<file path="src/rtl/psr2_pkg.sv">
`default_nettype none
// ============================================================================
//  Module      : psr2_pkg
//  Description : Shared constants for the psr2 serial family. Holds the
//                deframer state encoding, the default payload width and a
//                helper that sizes the bit counter.
//  Revision    : 1.0  initial release
// ============================================================================
package psr2_pkg;

  // Default payload width, shared with psr2 and the splitter
  localparam int PSR2_WIDTH = 8;

  // Deframer state encoding
  localparam logic [1:0] HUNT  = 2'd0;
  localparam logic [1:0] SHIFT = 2'd1;
  localparam logic [1:0] STOP  = 2'd2;

  // Counter must reach WIDTH itself without wrapping, hence the extra bit
  function automatic int psr2_cnt_w(input int width);
    return $clog2(width) + 1;
  endfunction

endpackage : psr2_pkg
`default_nettype wire

</file>
<file path="src/rtl/psr2_hold.sv">
`default_nettype none
// ============================================================================
//  Module      : psr2_hold
//  Description : One-deep valid/ready output register. A load is taken when
//                the register is empty or is being drained on the same clock,
//                so back-to-back words never see a bubble. A load that finds
//                the register full and not draining is dropped and reported
//                with a one-cycle full_drop pulse.
//  Revision    : 1.0  initial release
// ============================================================================
module psr2_hold #(
  parameter int WIDTH = 8
) (
  input  logic             clk,
  input  logic             clr,
  input  logic             load,
  input  logic [WIDTH-1:0] load_data,
  input  logic             rdy,
  output logic [WIDTH-1:0] data,
  output logic             vld,
  output logic             full_drop
);

  logic [WIDTH-1:0] data_q;
  logic [WIDTH-1:0] data_d;
  logic             vld_q;
  logic             vld_d;
  logic             drop_q;
  logic             drop_d;
  logic             w_take;

  // A load is accepted when there is room now or the held word leaves this clock
  assign w_take = load && (!vld_q || rdy);

  // Next-state for the holding register, valid flag and drop pulse
  always_comb begin
    data_d = data_q;
    vld_d  = vld_q;
    drop_d = 1'b0;
    if (w_take) begin
      data_d = load_data;
      vld_d  = 1'b1;
    end else if (load) begin
      // Full and not draining: keep the held word, report the loss
      drop_d = 1'b1;
    end else if (vld_q && rdy) begin
      vld_d  = 1'b0;
    end
  end

  // Register update with synchronous clear
  always_ff @(posedge clk) begin
    if (clr) begin
      data_q <= '0;
      vld_q  <= 1'b0;
      drop_q <= 1'b0;
    end else begin
      data_q <= data_d;
      vld_q  <= vld_d;
      drop_q <= drop_d;
    end
  end

  assign data      = data_q;
  assign vld       = vld_q;
  assign full_drop = drop_q;

endmodule : psr2_hold
`default_nettype wire

</file>
<file path="src/rtl/psr2_deframer.sv">
`default_nettype none
// ============================================================================
//  Module      : psr2_deframer
//  Description : Recovers WIDTH-bit words from the qualified psr2 serial
//                stream. Hunts for a start bit, shifts in the payload, checks
//                the stop bit and hands good words to a one-deep valid/ready
//                output register. Framing errors and dropped words are flagged
//                with registered one-cycle pulses.
//  Revision    : 1.0  initial release
// ============================================================================
module psr2_deframer
  import psr2_pkg::*;
#(
  parameter int WIDTH     = PSR2_WIDTH,
  parameter bit MSB_FIRST = 1'b1,
  parameter bit START_BIT = 1'b1
) (
  input  logic             clk,
  input  logic             clr,
  input  logic             sin,
  input  logic             sin_vld,
  output logic [WIDTH-1:0] pout_data,
  output logic             pout_vld,
  input  logic             pout_rdy,
  output logic             frm_err,
  output logic             ovf
);

  localparam int                 c_CNT_W = psr2_cnt_w(WIDTH);
  localparam logic [c_CNT_W-1:0] c_LAST  = c_CNT_W'(WIDTH - 1);
  localparam logic [c_CNT_W-1:0] c_ONE   = c_CNT_W'(1);
  localparam bit                 c_STOP_BIT = ~START_BIT;

  logic [1:0]         state_q;
  logic [1:0]         state_d;
  logic [c_CNT_W-1:0] cnt_q;
  logic [c_CNT_W-1:0] cnt_d;
  logic [WIDTH-1:0]   shift_q;
  logic [WIDTH-1:0]   shift_d;
  logic               frm_err_q;
  logic               frm_err_d;
  logic [WIDTH-1:0]   w_shift_in;
  logic               w_word_good;

  // Bit ordering of the shift register is fixed at elaboration
  if (MSB_FIRST) begin : g_msb_first
    assign w_shift_in = {shift_q[WIDTH-2:0], sin};
  end else begin : g_lsb_first
    assign w_shift_in = {sin, shift_q[WIDTH-1:1]};
  end

  // FSM state register
  always_ff @(posedge clk) begin
    if (clr) begin
      state_q <= HUNT;
    end else begin
      state_q <= state_d;
    end
  end

  // FSM next-state: moves only on qualified samples, so gaps simply stall it
  always_comb begin
    state_d = state_q;
    if (sin_vld) begin
      case (state_q)
        HUNT:    if (sin == START_BIT) state_d = SHIFT;
        SHIFT:   if (cnt_q == c_LAST)  state_d = STOP;
        STOP:    state_d = HUNT;
        default: state_d = HUNT;
      endcase
    end
  end

  // FSM outputs: stop-bit verdict, either a good word or a framing error
  always_comb begin
    w_word_good = 1'b0;
    frm_err_d   = 1'b0;
    if (sin_vld && (state_q == STOP)) begin
      if (sin == c_STOP_BIT) begin
        w_word_good = 1'b1;
      end else begin
        frm_err_d   = 1'b1;
      end
    end
  end

  // Counter and shift register next-state; both frozen while sin_vld is low
  always_comb begin
    cnt_d   = cnt_q;
    shift_d = shift_q;
    if (sin_vld) begin
      if ((state_q == HUNT) && (sin == START_BIT)) begin
        cnt_d = '0;
      end else if (state_q == SHIFT) begin
        // Reaches WIDTH on the last payload bit and is cleared by the next start
        cnt_d   = cnt_q + c_ONE;
        shift_d = w_shift_in;
      end
    end
  end

  // Datapath and error-pulse registers with synchronous clear
  always_ff @(posedge clk) begin
    if (clr) begin
      cnt_q     <= '0;
      shift_q   <= '0;
      frm_err_q <= 1'b0;
    end else begin
      cnt_q     <= cnt_d;
      shift_q   <= shift_d;
      frm_err_q <= frm_err_d;
    end
  end

  assign frm_err = frm_err_q;

  // Output register; its drop pulse is the overflow flag
  psr2_hold #(
    .WIDTH (WIDTH)
  ) u_hold (
    .clk       (clk),
    .clr       (clr),
    .load      (w_word_good),
    .load_data (shift_q),
    .rdy       (pout_rdy),
    .data      (pout_data),
    .vld       (pout_vld),
    .full_drop (ovf)
  );

endmodule : psr2_deframer
`default_nettype wire
</file>
<file path="config.mk">
export PLATFORM = ihp-sg13g2
export DESIGN_NAME = psr2_deframer
export DESIGN_NICKNAME = d
export VERILOG_FILES = /design/src/rtl/psr2_pkg.sv /design/src/rtl/psr2_hold.sv /design/src/rtl/psr2_deframer.sv
export SDC_FILE = /design/constraint.sdc
export NUM_CORES = 1
export LEC_CHECK = 0
export BUFFER_PORTS_ARGS = -buffer_cell sg13g2_buf_2
export CELL_PAD_IN_SITES_DETAIL_PLACEMENT = 0
export CELL_PAD_IN_SITES_GLOBAL_PLACEMENT = 2
export CORE_MARGIN = 20
export CORE_UTILIZATION = 35
export CTS_BUF_LIST = sg13g2_buf_16
export CTS_CLUSTER_SIZE = 5
export DETAILED_ROUTE_END_ITERATION = 12
export PLACE_DENSITY_LB_ADDON = 0.25
export SLEW_MARGIN = 25
export SYNTH_ARGS = -nofsm -noshare
export SYNTH_HDL_FRONTEND = slang
export SYNTH_SLANG_ARGS = --single-unit
export TNS_END_PERCENT = 1
</file>
<file path="constraint.sdc">
create_clock -name clk -period 0.8 [get_ports clk]
set_input_delay 0.04 -clock clk [delete_from_list [all_inputs] [get_ports clk]]
set_output_delay 0.04 -clock clk [all_outputs]
set_load 0.02 [all_outputs]
</file>
==> flow_summary.toml, run 1 <==
[critical_path]
cp-start-kind = "flop"
r2r_end = "u_hold.data[3]$_SDFFE_PP0P_"
crit_type = "flop to flop"
cp.arrival_ns = 0.80
timing.rr.start = "u_hold.vld$_SDFFE_PP0P_"
critPathCaptureType = "flop"
critPathMaxFanout = 8
required_ns = 0.81
rrSetupSlack_ns = 0.01
r2r_cells = 4

[timing]
finalHoldViolations = 0
clock-skew-final_ns = 0.0009760
setup_viol = 0
rsz0062_at_grt = "yes"
drv_fanout = 0
whs_ns = 0.09518
slew_viol_final = 0
slew_headroom_pct = 93.94
min_period_over_period_pct = 98.16
tns_ns = 0
worstMarginPinSlew_ns = 0.1520
max_freq_mhz = 1273
fin_crit_ns = 0.7853

[logic_synthesis]
yosys_warnings = 1
synth_seq_cells = 25
synth-simple-area-share_pct = 25.10
ys_seq_area_share_pct = 54.83
synth_xor_area_share_pct = 0
ys_top_cells_by_area = "dfrbpq_1 55%, nor2b_1 9.7%, mux2_1 6.5%"
synth_cells = 126
yosysTopAreaCell = "dfrbpq_1"
syn_avg_cell_area_um2 = 17.73
synth_compound_area_share_pct = 8.853
synth_comb_area_leader = "simple AND/OR/NAND/NOR gates"
yosysUniqueCellTypes = 23
syn_area_mm2 = 0.002234
synthFlopType = "dfrbpq_1"
synth.area.mux_share_pct = 6.499
synth_top_area_share_pct = 54.83

[layout]
syn_to_final_growth_pct = 29.73
final_cell_mix = "25 x tiehi, 23 x dfrbpq_1, 22 x nor2b_1"
drive_gt1_share_pct = 17.93
final_common_cell = "tiehi"
final_nets = 188
num_antenna_cells = 0

[clock_tree]
cts.sinks = 25
cts_max_path_buffers = 2
insertion_delay_ns = 0.13
clk_pin_slew_ns = 0.02
htree_levels = 2
numCtsBuffers = 5
cts-root-buf = "buf_16"
ctsHoldBuffers = 0
cts_tree = "built"

[worst_hold_path]
hold_class = "primary input to flop"
worstHoldPathCells = 2
worstHoldEndpoint = "shift_q[7]$_SDFFE_PP0P_"
hold_start = "clr"

[power]
powerDensity_mw_per_mm2 = 1080
total_power_mw = 3.129
p_leak_nw = 207.2
ir_drop_uv = 15740

[die]
die_h_um = 119.9
io-pin-count = 16
die_w_um = 119.9
n_tap_cell = 0
core-area_mm2 = 0.006024
start_util_pct = 37.08
die-area_mm2 = 0.01437
rows = 20

[grt]
grt_pass1_vias = 1039
metal3_usage_pct = 6.126
grt-ovfl-total = 0
grt_max_degree = 9
grt.metal2_usage_pct = 9.482
antenna_found_initial = 0
grt_pass1_wl_um = 6098
grt.busiest_layer = "Metal2"
grtUsagemetal4_pct = 0
grt_usage_pct = 3.797

[route]
drt-initial-drc-count = 39
firstDrtPassIters = 4
routedWlPerCell_um = 19.35
via_per_inst = 5.190
wl_metal4_um = 4
wl_metal2_um = 1949
dr_wl_metal3_um = 1607
drcViolationCount = 0
wirelength_um = 3561
drtAntennaViolNets = 0
via_count = 955

[place]
gp_congestion = 0.4634
portBuffers = 15
dp_hpwl_um = 2754

[run_status]
status = "finished clean"

[job]
maxCapViolCount = 0
-- worst max-delay path, stage by stage, from the launching register on --
cell and delay, ns:
dfrbpq_1 0.17, nand2b_1 0.06, and4_1 0.18, buf_8 0.10
mux2_1 0.16
-- state kept, by name, indices dropped and copies added (netlist names) --
signal,flops
shift_q,8
u_hold.data,8
cnt_q,4
state_q,2
frm_err,1
u_hold.full_drop,1
u_hold.vld,1
-- how the worst max path moves through the flow --
stage,depth (start not counted),start,end
5_1_grt,4,u_hold.vld$_SDFFE_PP0P_,u_hold.data[3]$_SDFFE_PP0P_
3_3_place_gp,3,state_q[1]$_SDFFE_PP0P_,cnt_q[3]$_SDFFE_PP0P_
4_1_cts,4,state_q[1]$_SDFFE_PP0P_,cnt_q[3]$_SDFFE_PP0P_
3_5_place_dp,3,state_q[1]$_SDFFE_PP0P_,cnt_q[3]$_SDFFE_PP0P_
2_1_floorplan,4,state_q[0]$_SDFFE_PP0P_,u_hold.data[0]$_SDFFE_PP0P_
6_report,4,u_hold.vld$_SDFFE_PP0P_,u_hold.data[3]$_SDFFE_PP0P_
-- per-stage QoR --
stage	cells	util [%]	instance area [um2]	setup slack [ns]
finish	184	48.10	2898	0.01470
global route	184	48.10	2898	-0.03525
CTS	184	47.68	2872	0.002788
detailed placement	175	43.40	2615	-0.05685
global placement	175	43.40	2615	-0.009924
floorplan	150	-	2410	-0.02702
-- power breakdown --
part | switching, mW | internal, mW | total [mW]
Clock | 0.373 | 0.921 | 1.29
Sequential | 0.00730 | 1.71 | 1.72
Combinational | 0.0751 | 0.0421 | 0.117
-- cell families (layout without fill, tap and decap cells) --
family          count (synthesis)  after routing
compound gates                 21             21
buf+inv                        11             45
mux                             8              8
other cells                     1             25
flops                          25             25
simple gates                   60             60
-- synthesized netlist by cell type, drive strengths merged (2+ instances only) --
cell type	n
nand3	11
nand2	11
o21ai	6
and4	2
or4	2
mux2	8
buf	8
a21oi	13
nand3b	2
dfrbpq	25
nor2b	24
nand2b	3
inv	3
-- metal layers --
metal / share of wire (%) / vias to the layer above
Metal1: - / 542
Metal2: 55 / 411
Metal3: 45 / 2
Metal4: 0.11 / 0
Metal5: 0 / -
-- area by class of cell --
cell class	count	area, um2
timing repair buffer	34	312.1
clock buffer	5	226.8
multi-input combinational	89	916.3
inverter	3	16.33
tie	25	181.4
clock inverter	3	16.33
fill	369	3126
sequential	25	1228
-- timing repair --
action | CTS | global route
resized for setup | 0 | 8
hold endpoints to repair | 0 | 0
setup buffers | 1 | 0
pin swaps | 0 | 2
endpoints found under the setup margin | 12 | 23
Power figures use the tool's default switching activity.
==> inputs of run 2 (changes only) <==
--- a/config.mk
+++ b/config.mk
@@ -10,10 +10,10 @@
 export CELL_PAD_IN_SITES_GLOBAL_PLACEMENT = 2
 export CORE_MARGIN = 20
 export CORE_UTILIZATION = 35
-export CTS_BUF_LIST = sg13g2_buf_16
 export CTS_CLUSTER_SIZE = 5
 export DETAILED_ROUTE_END_ITERATION = 12
 export PLACE_DENSITY_LB_ADDON = 0.25
+export SETUP_SLACK_MARGIN = 0.4
 export SLEW_MARGIN = 25
 export SYNTH_ARGS = -nofsm -noshare
 export SYNTH_HDL_FRONTEND = slang
==> flow_summary.toml, run 2 (synthesis results as in run 1) <==
[run_status]
status = "finished clean"

[worst_hold_path]
hold_class = "primary input to flop"
worstHoldPathCells = 2

[critical_path]
cp-start-kind = "flop"
crit_type = "flop to flop"
path_depth = 4
critPathCaptureType = "flop"
cp.arrival_ns = 0.87
critical-path-top-delay-family = "simple AND/OR/NAND/NOR gates"
cpPeakStageDelay_ns = 0.21
path_cells = "nor2_2 > and4_1 > buf_8 > mux2_1"
r2r_cells = 4
required_ns = 0.88
critPathMaxFanout = 8
cp_slowest_cell = "dfrbpq_2"
worst-path-buf-inv = 1

[place]
dp_hpwl_um = 2754
postPlaceCellArea_mm2 = 0.002615
pre_cts_ws_ns = -0.05685
placed_cells = 175
portBuffers = 15
gp_congestion = 0.4634

[layout]
final_cell_mix = "25 x tiehi, 22 x nor2b_1, 17 x dfrbpq_1"
final_util_pct = 48.61
final_nets = 189
multiInputGateArea_um2 = 929.0
syn_to_final_growth_pct = 31.11
final_cells = 185
final_common_cell = "tiehi"
num_antenna_cells = 0
drive_gt1_share_pct = 22.16
ff_latch_area_mm2 = 0.001239
final_area_mm2 = 0.002928
num-fill-cells = 371

[timing]
worstMarginPinSlew_ns = 0.1503
slew_viol_final = 0
setup_viol = 0
min_period_over_period_pct = 98.97
finalHoldViolations = 0
max_freq_mhz = 1263
fin_ws_ns = 0.008214
drv_fanout = 0
rsz0062_at_grt = "yes"
fin_crit_ns = 0.7918
tns_ns = 0
whs_ns = 0.03036
clock-skew-final_ns = 0.004282
slew_headroom_pct = 94.01

[clock_tree]
clk_pin_slew_ns = 0.05
cts-root-buf = "buf_4"
ctsHoldBuffers = 0
insertion_delay_ns = 0.20
cts.sinks = 25
cts_max_path_buffers = 2
cts_tree = "built"
numCtsBuffers = 5
htree_levels = 2

[grt]
grt_pass1_wl_um = 6112
grt_usage_pct = 3.826
grt_pass1_vias = 1042
grt-ovfl-total = 0
grt_max_degree = 9
antenna_found_initial = 0

[route]
drcViolationCount = 0
drt-initial-drc-count = 57
top_layer = "Metal4"
firstDrtPassIters = 4
dr_wl_metal3_um = 1621
drtAntennaViolNets = 0
via_count = 982
via_per_inst = 5.308
wirelength_um = 3628
routedWlPerCell_um = 19.61
wl_metal2_um = 1980
wl_metal4_um = 26

[die]
n_tap_cell = 0
die_w_um = 119.9
start_util_pct = 37.08
die-area_mm2 = 0.01437
die_h_um = 119.9
io-pin-count = 16
core-area_mm2 = 0.006024
rows = 20

[power]
total_power_mw = 2.343
p_leak_nw = 207.5
ir_drop_uv = 5580
powerDensity_mw_per_mm2 = 800.1

[job]
maxCapViolCount = 0
-- run 2: worst register-to-register path: stages (launching register included) --
cell and delay [ns]:
dfrbpq_2 0.21, nor2_2 0.06, and4_1 0.16, buf_8 0.10, mux2_1 0.16
-- run 2: metal layers --
layer | track usage [%] | vias up
Metal1 | - | 543
Metal2 | 9.549 | 433
Metal3 | 6.176 | 6
Metal4 | 0 | 0
Metal5 | 0 | -
-- run 2: timing repair --
action	4_1_cts	5_1_grt
pin swaps	2	4
setup buffers	2	0
setup endpoints to repair	36	36
gates resized for setup	3	23
-- run 2: cell type report --
cell class | count | area share, %
clock buffer | 5 | 2.478
multi-input combinational | 89 | 31.72
tie | 25 | 6.196
clock inverter | 3 | 0.5576
inverter | 3 | 0.5576
sequential | 25 | 42.32
timing repair buffer | 35 | 16.17
-- run 2: worst paths after layout --
path | from | to | slack [ns]
setup / recovery | state_q[0]$_SDFFE_PP0P_ | u_hold.data[3]$_SDFFE_PP0P_ | 0.008
setup reg to reg | state_q[0]$_SDFFE_PP0P_ | u_hold.data[3]$_SDFFE_PP0P_ | 0.008
hold reg to reg | shift_q[7]$_SDFFE_PP0P_ | shift_q[7]$_SDFFE_PP0P_ | 0.30
hold / removal | clr | shift_q[7]$_SDFFE_PP0P_ | 0.03
-- run 2: where the power goes --
| part | switching (mW) | total [mW] | internal, mW |
|---|---|---|---|
| Clock | 0.275 | 0.518 | 0.242 |
| Combinational | 0.0760 | 0.117 | 0.0412 |
| Sequential | 0.00729 | 1.71 | 1.70 |
| Total | 0.358 | 2.34 | 1.98 |
==> inputs of run 3 (changes only) <==
--- a/config.mk
+++ b/config.mk
@@ -9,7 +9,7 @@
 export CELL_PAD_IN_SITES_DETAIL_PLACEMENT = 0
 export CELL_PAD_IN_SITES_GLOBAL_PLACEMENT = 2
 export CORE_MARGIN = 20
-export CORE_UTILIZATION = 35
+export CORE_UTILIZATION = 39
 export CTS_CLUSTER_SIZE = 5
 export DETAILED_ROUTE_END_ITERATION = 12
 export PLACE_DENSITY_LB_ADDON = 0.25
==> constraint.sdc (replaced) <==
create_clock -name clk -period 0.9 [get_ports clk]
set_input_delay 0.045 -clock clk [delete_from_list [all_inputs] [get_ports clk]]
set_output_delay 0.045 -clock clk [all_outputs]
set_load 0.02 [all_outputs]
==> flow_summary.toml, run 3 (synthesis results as in run 1) <==
[run_status]
status = "finished clean"

[clock_tree]
cts.sinks = 25
cts_tree = "built"
htree_levels = 2
ctsHoldBuffers = 0
insertion_delay_ns = 0.20
numCtsBuffers = 5
cts-root-buf = "buf_4"
cts_max_path_buffers = 2
clk_pin_slew_ns = 0.05

[die]
n_tap_cell = 0
core-area_mm2 = 0.005412
io-pin-count = 16
rows = 19
die_h_um = 115.7
start_util_pct = 41.27
die_w_um = 115.7
die-area_mm2 = 0.01338

[worst_hold_path]
hold_class = "primary input to flop"

[critical_path]
cp_slowest_cell = "dfrbpq_2"
cpPeakStageDelay_ns = 0.22
critPathCaptureType = "flop"
cp.arrival_ns = 0.88
required_ns = 0.97
crit_type = "flop to flop"
worst-path-buf-inv = 1
critPathMaxFanout = 6
cp-start-kind = "flop"
path_cells = "nand3b_1 > buf_2 > or3_1 > a21oi_2"
critical-path-top-delay-family = "simple AND/OR/NAND/NOR gates"

[grt]
antenna_found_initial = 0
grt_pass1_wl_um = 5889
grt_usage_pct = 3.957
grt_pass1_vias = 1003
grt_max_degree = 9
grt-ovfl-total = 0

[place]
pre_cts_ws_ns = 0.05341
gp_congestion = 0.4863
portBuffers = 15
postPlaceCellArea_mm2 = 0.002602
dp_hpwl_um = 2737

[timing]
min_period_over_period_pct = 90.65
drv_fanout = 0
fin_crit_ns = 0.8159
slew_headroom_pct = 93.10
max_freq_mhz = 1226
whs_ns = 0.02266
tns_ns = 0
slew_viol_final = 0
rsz0062_at_grt = "yes"
clock-skew-final_ns = 0.005827
worstMarginPinSlew_ns = 0.1730
finalHoldViolations = 0
fin_ws_ns = 0.08413
setup_viol = 0

[layout]
syn_to_final_growth_pct = 23.64
num_antenna_cells = 0
final_cell_mix = "25 x tiehi, 24 x nor2b_1, 22 x dfrbpq_1"
drive_gt1_share_pct = 17.93
final_common_cell = "tiehi"
final_nets = 188
final_area_mm2 = 0.002762
num-fill-cells = 325

[route]
drcViolationCount = 0
drt-initial-drc-count = 68
drtAntennaViolNets = 0
routedWlPerCell_um = 20.30
via_count = 997
via_per_inst = 5.418
wirelength_um = 3735
firstDrtPassIters = 4

[power]
powerDensity_mw_per_mm2 = 753.9
p_leak_nw = 175.1
total_power_mw = 2.082
ir_drop_uv = 18920

[job]
maxCapViolCount = 0
run 3: cell count changes in the layout (fill, tap and decap cells not counted), sizes merged:
cell / before / now
buf: 40 / 39
run 3: report_power, final:
part / switching, mW / internal [mW]
Clock: 0.242 / 0.215
Sequential: 0.00760 / 1.51
Combinational: 0.0672 / 0.0389
run 3: area by class of cell:
cell class	instances	area [um2]	area share (%)
Sequential cell	25	1230	44.55
Timing Repair Buffer	34	330.2	11.96
Tie cell	25	181.4	6.570
Clock inverter	3	16.33	0.5913
Multi-Input combinational cell	89	914.5	33.11
Inverter	3	16.33	0.5913
Clock buffer	5	72.58	2.628
run 3: worst paths after layout:
check	slack, ns	startpoint	depth (start not counted)	end
worst min-delay path	0.02	clr	2	cnt_q[0]$_SDFFE_PP0P_
worst max-delay path	0.08	state_q[0]$_SDFFE_PP0P_	4	state_q[1]$_SDFFE_PP0P_
worst min register to register	0.31	shift_q[7]$_SDFFE_PP0P_	2	shift_q[7]$_SDFFE_PP0P_
worst max register to register	0.08	state_q[0]$_SDFFE_PP0P_	4	state_q[1]$_SDFFE_PP0P_
run 3: metrics by stage:
| stage | utilization (%) | cells |
|---|---|---|
| floorplan | - | 150 |
| finish | 51.02 | 184 |
| CTS | 50.79 | 184 |
| global placement | 48.07 | 169 |
| global route | 51.02 | 184 |
| detailed placement | 48.07 | 169 |
run 3: worst register-to-register path: stages (launching register included):
cell and delay (ns):
dfrbpq_2 0.22, nand3b_1 0.12, buf_2 0.12, or3_1 0.15, a21oi_2 0.07
run 3: timing repair:
item	CTS	global route
setup buffers	7	0
endpoints found under the hold margin	0	0
setup endpoints to repair	36	36
resized for setup	3	3
pin swaps	4	5
run 3: metal layers:
metal   wire, um  vias to the layer above  track usage [%]
Metal2      2021                      434            9.718
Metal5         0                        -                0
Metal4        72                        0                0
Metal3      1641                       21            6.510
Metal1         -                      542                -
